--- src/rtl/mult_pkg.sv ---
// Shared types for the shift-add multiplier sequencer.
package mult_pkg;

    localparam int unsigned DEF_WIDTH = 32;

    typedef enum logic [1:0] {
        IDLE,
        RUN,
        DONE
    } state_e;

endpackage

--- src/rtl/mult_datapath.sv ---
// Magnitude capture, shift-add accumulator and final sign fix-up.
module mult_datapath
    import mult_pkg::*;
#(
    parameter int WIDTH = DEF_WIDTH
) (
    input  logic             clk,
    input  logic             reset,
    input  logic             load,
    input  logic             step,
    input  logic             finish,
    input  logic             is_signed,
    input  logic [WIDTH-1:0] op_a,
    input  logic [WIDTH-1:0] op_b,
    output logic             mag_b_next_zero,
    output logic [WIDTH-1:0] product_hi,
    output logic [WIDTH-1:0] product_lo
);

    localparam int PW = 2 * WIDTH;

    logic [PW-1:0]    mcand_q, mcand_d;
    logic [WIDTH-1:0] mplier_q, mplier_d;
    logic [PW-1:0]    acc_q, acc_d;
    logic             neg_q, neg_d;
    logic [PW-1:0]    prod_q, prod_d;

    logic             a_neg, b_neg;
    logic [WIDTH-1:0] mag_a, mag_b;
    logic [WIDTH-1:0] shifted;
    logic [PW-1:0]    sum;

    // Most-negative value negates to itself, read back as unsigned 2^(W-1).
    assign a_neg = is_signed & op_a[WIDTH-1];
    assign b_neg = is_signed & op_b[WIDTH-1];
    assign mag_a = a_neg ? -op_a : op_a;
    assign mag_b = b_neg ? -op_b : op_b;

    assign shifted         = mplier_q >> 1;
    assign sum             = acc_q + (mplier_q[0] ? mcand_q : '0);
    assign mag_b_next_zero = (shifted == '0);

    always_comb begin
        mcand_d  = mcand_q;
        mplier_d = mplier_q;
        acc_d    = acc_q;
        neg_d    = neg_q;
        prod_d   = prod_q;
        if (load) begin
            mcand_d  = {{WIDTH{1'b0}}, mag_a};
            mplier_d = mag_b;
            acc_d    = '0;
            neg_d    = is_signed & (op_a[WIDTH-1] ^ op_b[WIDTH-1]);
        end else if (step) begin
            acc_d    = sum;
            mcand_d  = mcand_q << 1;
            mplier_d = shifted;
            if (finish) begin
                prod_d = neg_q ? -sum : sum;
            end
        end
    end

    always_ff @(posedge clk or posedge reset) begin
        if (reset) begin
            mcand_q  <= '0;
            mplier_q <= '0;
            acc_q    <= '0;
            neg_q    <= 1'b0;
            prod_q   <= '0;
        end else begin
            mcand_q  <= mcand_d;
            mplier_q <= mplier_d;
            acc_q    <= acc_d;
            neg_q    <= neg_d;
            prod_q   <= prod_d;
        end
    end

    assign product_hi = prod_q[PW-1:WIDTH];
    assign product_lo = prod_q[WIDTH-1:0];

endmodule

--- src/rtl/mult_sequencer.sv ---
// FSM, bit counter and pipeline handshake for the multi-cycle multiplier.
module mult_sequencer
    import mult_pkg::*;
#(
    parameter int WIDTH      = DEF_WIDTH,
    parameter int EARLY_EXIT = 1
) (
    input  logic             clk,
    input  logic             reset,
    input  logic             start,
    input  logic             is_signed,
    input  logic             flush,
    input  logic [WIDTH-1:0] op_a,
    input  logic [WIDTH-1:0] op_b,
    output logic             busy,
    output logic             stall,
    output logic             done,
    output logic [WIDTH-1:0] product_hi,
    output logic [WIDTH-1:0] product_lo
);

    localparam int CW = $clog2(WIDTH) + 1;

    state_e        state_q, state_d;
    logic [CW-1:0] count_q, count_d;

    logic load, step, finish;
    logic idle_like, accept, last;
    logic mag_b_next_zero;

    assign idle_like = (state_q == IDLE) | (state_q == DONE);
    assign accept    = idle_like & start & ~flush;
    assign last      = (count_q == CW'(WIDTH - 1))
                     | ((EARLY_EXIT != 0) & mag_b_next_zero);

    always_comb begin
        state_d = state_q;
        count_d = count_q;
        load    = 1'b0;
        step    = 1'b0;
        finish  = 1'b0;
        unique case (state_q)
            IDLE, DONE: begin
                if (accept) begin
                    state_d = RUN;
                    count_d = '0;
                    load    = 1'b1;
                end else begin
                    state_d = IDLE;
                end
            end
            RUN: begin
                if (flush) begin
                    state_d = IDLE;
                end else begin
                    step    = 1'b1;
                    count_d = count_q + CW'(1);
                    if (last) begin
                        finish  = 1'b1;
                        state_d = DONE;
                    end
                end
            end
            default: state_d = IDLE;
        endcase
    end

    always_ff @(posedge clk or posedge reset) begin
        if (reset) begin
            state_q <= IDLE;
            count_q <= '0;
        end else begin
            state_q <= state_d;
            count_q <= count_d;
        end
    end

    assign busy  = (state_q == RUN);
    assign done  = (state_q == DONE);
    assign stall = (start & idle_like) | busy;

    mult_datapath #(
        .WIDTH(WIDTH)
    ) u_dp (
        .clk            (clk),
        .reset          (reset),
        .load           (load),
        .step           (step),
        .finish         (finish),
        .is_signed      (is_signed),
        .op_a           (op_a),
        .op_b           (op_b),
        .mag_b_next_zero(mag_b_next_zero),
        .product_hi     (product_hi),
        .product_lo     (product_lo)
    );

endmodule
--- config.mk ---
export PLATFORM = asap7
export DESIGN_NAME = mult_sequencer
export DESIGN_NICKNAME = d
export VERILOG_FILES = /design/src/rtl/mult_pkg.sv /design/src/rtl/mult_datapath.sv /design/src/rtl/mult_sequencer.sv
export SDC_FILE = /design/constraint.sdc
export NUM_CORES = 1
export LEC_CHECK = 0
export ABC_AREA = 1
export BUFFER_PORTS_ARGS = -buffer_cell BUFx3_ASAP7_75t_R
export CAP_MARGIN = 20
export CELL_PAD_IN_SITES_DETAIL_PLACEMENT = 1
export CELL_PAD_IN_SITES_GLOBAL_PLACEMENT = 1
export CORE_MARGIN = 2.5
export CORE_UTILIZATION = 50
export CORNER = TC
export CTS_CLUSTER_SIZE = 20
export DETAILED_ROUTE_END_ITERATION = 8
export PLACE_DENSITY = 0.92
export SLEW_MARGIN = 20
export SYNTH_ARGS = -nofsm -noshare
export SYNTH_HDL_FRONTEND = slang
export SYNTH_SLANG_ARGS = --single-unit
--- constraint.sdc ---
# times in ps, capacitances in fF
create_clock -name clk -period 1780 [get_ports clk]
set_input_delay 267 -clock clk [delete_from_list [all_inputs] [get_ports clk]]
set_output_delay 267 -clock clk [all_outputs]
set_load 5 [all_outputs]
# Word-level counts from Yosys, hierarchy flattened
# Index checks and enable logic that the tools add are counted.
totals:
  register_bits: 233
  inputBits: 69
  out_inout_bits: 67
  elab_cells: 60
op_classes:
  addsub: 5
  n_eq_ne: 6
  muxes: 24
  bitwise_logic: 11
  n_reduce_logical: 7
ops:
  columns: ["operator", "n"]
  rows:
  - ["two-way mux 64 bit", 6]
  - ["two-way mux 32 bit", 4]
  - ["adder 64 bit", 1]
  - ["negation 32 bit", 2]
  - ["negation 64 bit", 1]
  - ["zero test 32 bit", 1]
  - ["two-way mux 6 bit", 2]
  - ["case mux 6 bit (2 select lines)", 1]
  - ["two-way mux 1 bit", 8]
  - ["adder 6 x 1 -> 6 bit, second input constant", 1]
  - ["== test 6 x 5 -> 1 bit, second input constant", 1]
  - ["AND reduction 3 bit", 2]
  - ["bitwise AND 1 bit", 5]
  - ["two-way mux 2 bit", 2]
  - ["!= test 2 bit, second input constant", 2]
  - ["case mux 2 bit (2 select lines)", 1]
  - ["nonzero test 2 bit", 2]
  - ["!= test 3 x 2 -> 1 bit, second input constant", 1]
  - ["bitwise OR 1 bit", 3]
  - ["== test 2 x 1 -> 1 bit, second input constant", 1]
  - ["== test 2 bit, second input constant", 1]
  - ["zero test 2 bit", 1]
  - ["NOT 1 bit", 2]
  - ["OR reduction 2 bit", 1]
  - ["XOR 1 bit", 1]

# Longest topological paths before layout
# Gate-level depths: netlist of run 1.
logic_depth:
  word_depth: 8
  depth_mapped: 26
  depth_no_buf: 24

# Cells and area by module
# From an unflattened synthesis of run 1, not the netlist that was laid out.
unflattened:
  cells_unflattened: 2675
  area_unflattened_um2: 324.332
by_module_without_submodules:
  columns: ["module", "instances", "cells_each", "area_each_um2"]
  rows:
  - ["mult_datapath", 1, 2615, 316.109]
  - ["mult_sequencer", 1, 60, 8.223]

# Worst setup path before layout of run 1
# Ideal clock, no wire load.
synth_path:
  path_kind: "input port to flip-flop"
  from: "input op_a[2]"
  to: "register u_dp.mcand_q[26]"
  setup_ps: 26.8
  arrival_ps: 623.8
  t_required_ps: 1753.2
  setup_slack_ps: 1129.4
  cell_stages: 13
  path_cell_list: "INVx1 -> AND3x1 -> AND3x1 -> AND3x1 -> NAND2x1 -> OR3x1 -> OR4x1 -> NOR2x1 -> AND4x1 -> NOR2x1 -> XOR2x2 -> NOR2x1 -> OAI22x1"
synth_between:
  elab_chain_len: 3
synth_lines:
  columns: ["item", "line_no", "rtl"]
  rows:
  - ["start, declared", "mult_sequencer.sv:13", "input logic [WIDTH-1:0] op_a,"]
  - ["negation 32 bit", "mult_datapath.sv:36", "assign mag_a = a_neg ? -op_a : op_a;"]
  - ["two-way mux 32 bit", "mult_datapath.sv:36", null]
  - ["two-way mux 64 bit", "mult_datapath.sv:49", "if (load) begin"]
  - ["end signal, assigned", "mult_datapath.sv:72", "mcand_q <= mcand_d;"]
  - ["end, declared", "mult_datapath.sv:22", "logic [PW-1:0] mcand_q, mcand_d;"]
# No other way between the ends.
# A chain may end at the register's enable or synchronous reset.

# Final worst setup path of run 1
layout_path:
  from: "register u_dp.mplier_q[0]"
  to: "register u_dp.prod_q[52]"
layout_between:
  elab_chain_len: 4
layout_lines:
  columns: ["item", "line_no", "rtl"]
  rows:
  - ["start, declared", "mult_datapath.sv:23", "logic [WIDTH-1:0] mplier_q, mplier_d;"]
  - ["start signal, assigned", "mult_datapath.sv:73", "mplier_q <= mplier_d;"]
  - ["two-way mux 64 bit (*)", "mult_datapath.sv:40", "assign sum = acc_q + (mplier_q[0] ? mcand_q : '0);"]
  - ["adder 64 bit (*)", "mult_datapath.sv:40", null]
  - ["negation 64 bit", "mult_datapath.sv:59", "prod_d = neg_q ? -sum : sum;"]
  - ["two-way mux 64 bit (*)", "mult_datapath.sv:59", null]
  - ["end signal, assigned", "mult_datapath.sv:76", "prod_q <= prod_d;"]
  - ["end, declared", "mult_datapath.sv:26", "logic [PW-1:0] prod_q, prod_d;"]
# Mark *: on every way between the ends. The rest lies on a longest branch, timed or not.

==> run metrics, run 1 <==
status finished, final reports clean; clock root buffer BUFx8; n_diodes 0; Final GP Congestion 0.641; CP max FO 82; pwr/cell area 1880 nW/um2; post-CTS setup repair buffer count 0; Final Hold Fails 0; crit path from u_dp.mplier_q[0]; slew margin rel. 0.217; die height 30.7 um; setup TNS 0 ps; hold buffer count at cts 0; post-synthesis cell area 329 um2; post-synth top area share 0.268; yosys synthesis warning count 1; RSZ-0062 raised after global routing false; die width 30.7 um; crit path to u_dp.prod_q[52]; Hold Path Class reg2reg; number of max-cap violations 0; global-route usage over all layers 0.106; Most used DFF post-synth DFFASRHQNx1; Final period util 0.436; critical path launch point type register; pins over their slew limit 0; Worst Path Class, Setup reg2reg; Critical Path End Type register; HPWL Detailed 6960 um; pin count of the biggest net entering global routing 97; Area Growth Syn to Fin 8.71%; Ports 136; Syn Area/Cell 0.118 um2; CTS Sinks 233; TritonCTS clock tree built; drt pass-1 iters 4; Synth area leaders DFFASRHQNx1, NOR2x1, NAND2x1; routed wl M3 4270 um; post-synth cell types 45; Final WS setup 1004 ps; 1st-iter DRT viols 509; hold_sp u_dp.prod_q[4]; Leak 280 nW; Final Critical Period 776 ps; # DRC 0; post-synthesis simple-gate area fraction 0.280; Std-Cell Rows 94; wire per inst 2.54 um; Cells after Synth 2786; vias per cell 7.57; RR Endpoint u_dp.prod_q[52]; core region area 650 um2; worst endpoint required time 1841 ps; share of layout cells above drive strength 1 0.187; post-synthesis compound-gate area fraction 0.277; Slew @ Worst Pin 251 ps; Post-DRT Antenna Nets 0; Seq cells post-synth 233; Port Buf Inserts 135; FFs w/ async S/R, synth 1.00; critical path data arrival time 837 ps; M2 Wirelength 2970 um; f_max 1.29 GHz; die area 940 um2; post-synthesis xor/xnor area fraction 0.0858; Place WS 955 ps; post-synthesis adder-cell area fraction 0.000620; Final Cell Area 358 um2; clock-pin slew on the worst setup and hold paths 15 ps; Starting Density 0.507; Nets 3163; final wirelength 8470 um; worst reg2reg startpoint u_dp.mplier_q[0]; Routed M4 length 1090 um; R2R Setup Slk 1004 ps; Placed Area 352 um2; Fill cells 4929; vias after detailed routing 25251; grt ovf 0; sequential-to-total area share from yosys stat 0.268; Num CTS Buffers 16; power after layout 0.000672 W; Worst VDD drop 0.000862 V; CTS max path bufs 3; skew final 10.2 ps; vias in the first global route 23815; global-route wire length before repair 12900 um; clock latency at the later pin of the worst-skew pair 90 ps; CTS HTree Levels 1; worst r2r path cells 23; post-CTS sizing 0; Synth area leader DFFASRHQNx1; Final setup viols 0; largest family of logic cells by synthesized area simple AND/OR/NAND/NOR gates
-- area by class of cell --
class                      instances  area (um2)  area share
clock buffer                      22        5.77      0.0161
clock inverter                     2       0.248    0.000692
inverter                         486        21.6      0.0603
multi-input combinational       1973         212       0.591
sequential                       233        88.3       0.247
tap                              236        6.88      0.0192
tie                              233        10.2      0.0285
timing repair buffer             150        13.3      0.0371
-- cell families after synthesis --
logic type | after synthesis
xor gates and xnor gates | 176
buffers and inverters | 579
AOI/OAI and AO/OA | 811
and+or+nand+nor | 985
other | 1
DFF | 233
adders and majority gates | 1
-- how the worst min path moves through the flow --
stage          slack (ps)               to  cells after the start
5_1_grt                58  u_dp.prod_q[50]                      1
3_3_place_gp           57  u_dp.prod_q[23]                      1
3_5_place_dp           57  u_dp.prod_q[50]                      1
4_1_cts                57  u_dp.prod_q[50]                      1
2_1_floorplan          55  u_dp.prod_q[50]                      1
6_report               57   u_dp.prod_q[4]                      1
-- through the flow --
step	instances	hold WS [ps]	utilization
2_1_floorplan	3018	54.7	-
3_3_place_gp	3309	56.8	0.541
3_5_place_dp	3309	57.3	0.541
4_1_cts	3333	56.9	0.551
5_1_grt	3335	58.3	0.551
6_report	3335	57.0	0.551
-- power by group --
part	total [W]	switching, W	internal [W]	leakage [nW]
Sequential	0.000166	0.0000240	0.000142	37.4
Combinational	0.000379	0.000241	0.000137	234
Clock	0.000127	0.0000582	0.0000686	9.27
Total	0.000672	0.000323	0.000348	280
-- Yosys cell counts, types with 2 or more instances --
cell type / number
OR4x1: 3
NOR3x1: 12
XNOR2x2: 10
INVx1: 475
OA22x2: 3
AND4x1: 6
OAI21x1: 202
NAND2x1: 314
AO22x1: 6
AOI211x1: 4
AO32x1: 92
NOR2x1: 414
NAND2x2: 13
NAND3x1: 30
OAI22x1: 61
BUFx3: 2
OR3x1: 35
AND3x1: 59
DFFASRHQNx1: 233
OR2x2: 7
BUFx2: 83
NOR2x2: 17
AND5x1: 5
NAND3x2: 3
AO21x1: 153
OA21x2: 103
AOI22x1: 2
INVx2: 10
XOR2x2: 164
BUFx6f: 3
AND2x2: 65
BUFx12f: 4
AOI21x1: 181
-- worst max-delay path, cell delays in order, from the launching register on --
cell and delay (ps):
DFFASRHQNx1 68, BUFx6f 69, NOR2x1 60, NAND2x2 36, FAx1 36, NAND3x1 41, NOR2x1 21, OAI21x1 29
OAI21x1 29, XOR2x2 50, INVx2 15, NAND2x1 17, NOR2x1 15, NAND2x1 19, NOR2x1 21, AOI21x1 30
INVx3 30, NAND2x1 25, INVx2 16, NAND2x2 19, NOR2x1 16, NAND3x1 16, NAND2x1 13, AOI21x1 12
-- state kept, by name, indices dropped and copies added, names as in the netlist --
name / count
count_q: 6
u_dp.acc_q: 64
u_dp.prod_q: 64
state_q: 2
u_dp.mcand_q: 64
u_dp.neg_q: 1
u_dp.mplier_q: 32
-- routing by layer --
layer	GRT usage	share of wire	up-vias
M1	-	-	9406
M2	0.242	0.35	14235
M3	0.226	0.50	1489
M4	0.0307	0.13	121
M5	0.0123	0.015	0
M6	0	0	0
M7	0	0	-
-- cells in the final DEF (no fill, tap or decap), types with 3 or more instances in the layout --
cell           n
INVx1        468
XOR2x2       164
INVx2         14
AO21x1       153
BUFx6f         3
AND4x1         6
AOI21x1      181
XNOR2x2       10
OR3x1         35
INVx3          3
NOR2x1       414
NOR3x1        12
AO22x1         6
DFFASRHQNx1  233
AOI211x1       4
OA22x2         3
AND5x1         5
NOR2x2        17
AND3x1        59
OAI22x1       61
OA21x2       103
NAND3x1       30
OAI21x1      202
TIEHIx1      233
BUFx16f       14
AND2x2        65
OR4x1          3
BUFx10         3
NAND2x2       13
OR2x2          7
BUFx8          3
BUFx3        147
NAND2x1      314
NAND3x2        3
AO32x1        92
Note: power is estimated with default switching activity, not from simulation.
==> run 2, diff against run 1 <==
Settings changed: CORE_UTILIZATION 50 to 45, PLACE_DENSITY 0.92 to 0.88.
Clock period 1780 ps to 670 ps, I/O delays scaled along.
==> run metrics, run 2 (synthesized netlist as in run 1, its figures left out) <==
Final setup viols 0 (unchanged); crit path from u_dp.mplier_q[0]; Ports 136 (unchanged); Port Buf Inserts 135 (unchanged); Final Cell Area 366 um2 (+2.3%); clock latency at the later pin of the worst-skew pair 92 ps (+3 ps); HPWL Detailed 7070 um (+1.6%); clock-pin slew on the worst setup and hold paths 18 ps (+3 ps); pwr/cell area 5010 nW/um2 (+170%); die area 1030 um2 (+9.3%); Worst VDD drop 0.00298 V (+250%); M2 GRT Util 0.217 (-0.0246); pin count of the biggest net entering global routing 97 (unchanged); 1st-iter DRT viols 448 (-12%); critical path launch point type register; worst endpoint required time 731 ps (-1110 ps); CTS Sinks 233 (unchanged); WHS 19.0 ps (-37.9 ps); worst r2r path cells 25 (+8.7%); Final Critical Period 651 ps (-125 ps); M4 usage 0.0247 (-0.00601); Area Growth Syn to Fin 11.3%; Nets 3208 (+1.4%); top flop regs u_dp.acc_q: 64 flops, u_dp.mcand_q: 64 flops, u_dp.prod_q: 64 flops; clock root buffer BUFx8; Worst Path Class, Setup reg2reg; die height 32.1 um (+4.5%); Placed Area 354 um2 (+0.80%); Post-DRT Antenna Nets 0 (unchanged); vias in the first global route 23310 (-2.1%); # DRC 0 (unchanged); Slew @ Worst Pin 259 ps (+8.46 ps); f_max 1.54 GHz (+19%); share of layout cells above drive strength 1 0.214 (+0.0266); skew final 12.2 ps (+2.02 ps); power after layout 0.00184 W (+170%); most used routing layer M2; Num CTS Buffers 16 (unchanged); global-route wire length before repair 13100 um (+1.3%); Final period util 0.972 (+0.536); CTS max path bufs 3 (unchanged); Place WS 22.4 ps (-933 ps); Final GP Congestion 0.609 (-5.0%); drt pass-1 iters 4 (unchanged); RSZ-0062 raised after global routing true; worst reg2reg startpoint u_dp.mplier_q[0]; pins over their slew limit 0 (unchanged); slew margin rel. 0.190 (-0.0264); commonest non-fill, non-tap cell in the layout INVx1; critical path data arrival time 712 ps (-125 ps); Final Hold Fails 0 (unchanged); Std-Cell Rows 99 (+5.3%); grt ovf 0 (unchanged); hold buffer count at cts 0 (unchanged); Leak 292 nW (+4.4%); crit path to u_dp.prod_q[52]; CP max FO 39 (-52%); M3 GRT Util 0.214 (-0.0127); setup TNS 0 ps (unchanged); core region area 722 um2 (+11%); number of max-cap violations 0 (unchanged); status finished, final reports clean; wire per inst 2.59 um (+2.1%); CTS HTree Levels 1 (unchanged); die width 32.1 um (+4.5%); Hold Path Class in2async; Critical Path End Type register; final wirelength 8790 um (+3.8%); TritonCTS clock tree built; RR Endpoint u_dp.prod_q[52]; n_diodes 0 (unchanged); Starting Density 0.456 (-0.0506); R2R Setup Slk 19 ps (-985 ps); global-route usage over all layers 0.0983 (-0.00757); vias after detailed routing 25424 (+0.69%); Final WS setup 18.9 ps (-985 ps); vias per cell 7.50 (-1.0%); commonest non-fill, non-tap cells in the layout INVx1, NOR2x1, NAND2x1
run 2: cell count changes in the layout (fill, tap and decap cells not counted), sizes merged:
cell / change
BUF: +44
CKINVDC: +2
INV: -1
run 2: worst min-delay path by stage:
stage,from,to,cells after the start
2_1_floorplan,u_dp.prod_q[50],u_dp.prod_q[50],1
3_3_place_gp,u_dp.prod_q[21],u_dp.prod_q[21],1
3_5_place_dp,u_dp.prod_q[21],u_dp.prod_q[21],1
4_1_cts,reset,u_dp.acc_q[20],2
5_1_grt,reset,u_dp.acc_q[20],2
6_report,reset,u_dp.acc_q[19],2
run 2: layer usage:
metal / routed length, um / up-vias
M7: 0 / -
M6: 0 / 0
M5: 259 / 0
M4: 990 / 143
M3: 4520 / 1486
M2: 3020 / 14300
M1: - / 9495
run 2: final cells by class:
class / instances / area [um2]
Inverter: 486 / 21.7
Timing Repair Buffer: 195 / 18.5
Clock buffer: 21 / 5.42
Fill cell: 5181 / 355
Multi-Input combinational cell: 1973 / 214
Tie cell: 233 / 10.2
Tap cell: 248 / 7.23
Clock inverter: 3 / 0.802
Sequential cell: 233 / 88.3
run 2: worst max-delay path, stage by stage, from the launching register on:
cell	delay (ps)
DFFASRHQNx1	83
BUFx6f	30
BUFx16f	29
NOR2x2	23
NAND2x1	24
INVx1	15
NOR2x1	22
NAND2x1	26
NOR2x1	30
NAND2x1	25
NOR2x1	24
NAND2x1	17
INVx1	15
OAI21x1	14
NAND3x1	21
NAND2x1	31
NAND2x1	28
INVx1	19
NAND2x1	16
NOR2x1	15
AND2x2	30
NOR2x2	13
INVx1	15
NAND3x1	18
NAND2x1	12
AOI21x1	12
run 2: where the power goes:
part           leakage [nW]  internal [W]  switching [W]  total, W
Combinational           246      0.000394       0.000663   0.00106
Clock                  8.98      0.000173       0.000157  0.000331
Sequential             37.4      0.000377      0.0000714  0.000449
run 2: metrics by stage:
step / utilization / instances
2_1_floorplan: - / 3018
3_3_place_gp: 0.491 / 3340
3_5_place_dp: 0.491 / 3340
4_1_cts: 0.500 / 3364
5_1_grt: 0.508 / 3392
6_report: 0.508 / 3392
run 2: what timing repair did:
action	4_1_cts	5_1_grt
endpoints found under the setup margin	0	39
hold endpoints to repair	0	0
setup buffers	0	26
resized for setup	0	48
==> run 3, diff against run 2 <==
Settings changed: CORE_UTILIZATION 45 to 50, PLACE_DENSITY 0.88 to 0.92, RECOVER_POWER set to 100.
Clock period 670 ps to 707 ps, I/O delays scaled along.
==> run metrics, run 3 (synthesized netlist as in run 1, its figures left out) <==
Final GP Congestion 0.639 (+5.0%); CP dominant cell by count NAND2x1; hold buffer count at cts 0 (unchanged); worst path buffer plus inverter count 4 (-2); CP cell instances BUFx6f > NOR2x1 > XOR2x2 > NAND2x2 > NOR2x1 > NAND2x1 > INVx2 > NAND2x1 > INVx1 > OAI21x1 > NAND2x1 > XNOR2x2 > NAND2x2 > NOR3x1 > NAND2x1 > NOR2x2 > NAND3x1 > NAND2x1 > INVx1 > OAI21x1 > AOI21x1; WHS Path Cells 2; number of max-cap violations 0 (unchanged); Nets 3178 (-0.94%); Placed Area 353 um2 (-0.33%); n_diodes 0 (unchanged); pins over their slew limit 148 (+148); drt pass-1 iters 4 (unchanged); Slew @ Worst Pin 505 ps (+246 ps); critical path launch point type register; top flop regs u_dp.acc_q: 64 flops, u_dp.mcand_q: 64 flops, u_dp.prod_q: 64 flops; NetSw 0.000814 W (-8.7%); Num CTS Buffers 16 (unchanged); delay-heaviest family, CP simple AND/OR/NAND/NOR gates; commonest non-fill, non-tap cell in the layout INVx1; sequential share of power 0.251 (+0.007); Post-DRT Antenna Nets 0 (unchanged); wire per inst 2.59 um (+0.10%); 1st-iter DRT viols 447 (-0.22%); sw frac 0.483 (-0.00219); die height 30.7 um (-4.3%); f_max 1.47 GHz (-4.6%); status complete, but fails checks; worst endpoint required time 773 ps (+42 ps); pin count of the biggest net entering global routing 106 (+9.3%); Logic pwr share 0.568 (-0.008); commonest non-fill, non-tap cells in the layout INVx1, NOR2x1, NAND2x1; global-route usage over all layers 0.109 (+0.0102); die area 940 um2 (-8.5%); Critical Path End Type register; CTS Sinks 233 (unchanged); Worst Path Class, Setup reg2reg; global-route wire length before repair 13200 um (+0.96%); TritonCTS clock tree built; clock-pin slew on the worst setup and hold paths 15 ps (-3 ps); post-CTS sizing 0 (unchanged); Area Growth Syn to Fin 8.74%; CP max FO 24 (-38%); Clock power frac 0.181 (about the same); final wirelength 8690 um (-1.2%); clock latency at the later pin of the worst-skew pair 90 ps (-3 ps); Crit. path cell count 21 (-16%); RSZ-0062 raised after global routing false; setup TNS 0 ps (unchanged); Final Hold Fails 0 (unchanged); post-CTS setup repair buffer count 0 (unchanged); # DRC 0 (unchanged); slew margin rel. -0.577 (-0.768); Leak 277 nW (-5.4%); die width 30.7 um (-4.3%); Ports 136 (unchanged); HPWL Detailed 7150 um (+1.2%); vias in the first global route 24221 (+3.9%); skew final 9.25 ps (-2.96 ps); Final Cell Area 358 um2 (-2.3%); core region area 650 um2 (-10%); P_int 0.000870 W (-7.9%); grt ovf 0 (unchanged); worst r2r path cells 21 (-16%); CTS HTree Levels 1 (unchanged); Starting Density 0.507 (+0.0506); clock root buffer BUFx8; pwr/cell area 4700 nW/um2 (-6.2%); Final period util 0.965 (-0.00692); vias per cell 7.64 (+1.9%); Final Critical Period 682 ps (+31.1 ps); failing checks slew limit; Std-Cell Rows 94 (-5.1%); critical path data arrival time 748 ps (+36 ps); slowest stage cell on the critical path DFFASRHQNx1; share of layout cells above drive strength 1 0.188 (-0.0261); Crit path largest cell delay 102 ps (+19 ps); vias after detailed routing 25567 (+0.56%); Hold Path Class in2reg; Worst VDD drop 0.00216 V (-27%); Port Buf Inserts 135 (unchanged); CTS max path bufs 3 (unchanged); Final setup viols 0 (unchanged)
-- run 3: cell types whose count changed in the layout (fill, tap and decap cells not counted), sizes merged --
cell,change
BUF,-32
-- run 3: power groups by stage --
stage               clock (W)  sequential [W]  combinational [W]
floorplan                   0        0.000414           0.000840
global placement            0        0.000424           0.000926
detailed placement          0        0.000427           0.000949
CTS                  0.000307        0.000421           0.000951
global route         0.000319        0.000425           0.000993
finish               0.000305        0.000422           0.000956
-- run 3: per-stage QoR --
step / power [W] / util / worst slack [ps] / cells / hold slack, ps
6_report: 0.00168 / 0.551 / 24.8 / 3348 / 42.1
3_3_place_gp: 0.00135 / 0.544 / 58.0 / 3322 / 57.1
5_1_grt: 0.00174 / 0.551 / 3.99 / 3348 / 38.6
3_5_place_dp: 0.00138 / 0.544 / 45.5 / 3322 / 57.9
2_1_floorplan: 0.00125 / - / 133 / 3018 / 54.7
4_1_cts: 0.00168 / 0.553 / 38.9 / 3344 / 25.0
-- run 3: final timing paths --
path / start / to / slack, ps
worst max-delay path: u_dp.mplier_q[0] / u_dp.prod_q[63] / 25
worst max register to register: u_dp.mplier_q[0] / u_dp.prod_q[63] / 25
worst min-delay path: op_a[0] / u_dp.mcand_q[0] / 42
min in group asynchronous: reset / u_dp.mplier_q[12] / 90
max in group asynchronous: reset / u_dp.prod_q[14] / 243
worst min register to register: u_dp.prod_q[23] / u_dp.prod_q[23] / 57
-- run 3: layout make-up --
| class | count | area [um2] |
|---|---|---|
| timing repair buffer | 165 | 13.7 |
| sequential | 233 | 88.3 |
| tap | 236 | 6.88 |
| multi-input combinational | 1973 | 211 |
| clock inverter | 3 | 0.787 |
| fill | 4919 | 292 |
| clock buffer | 19 | 5.26 |
| tie | 233 | 10.2 |
| inverter | 486 | 21.5 |
-- run 3: per-layer routing --
metal	global-route usage	wire length, um
M7	0	0
M6	0	0
M5	0.0166	188
M4	0.0355	1150
M3	0.230	4370
M2	0.243	2980
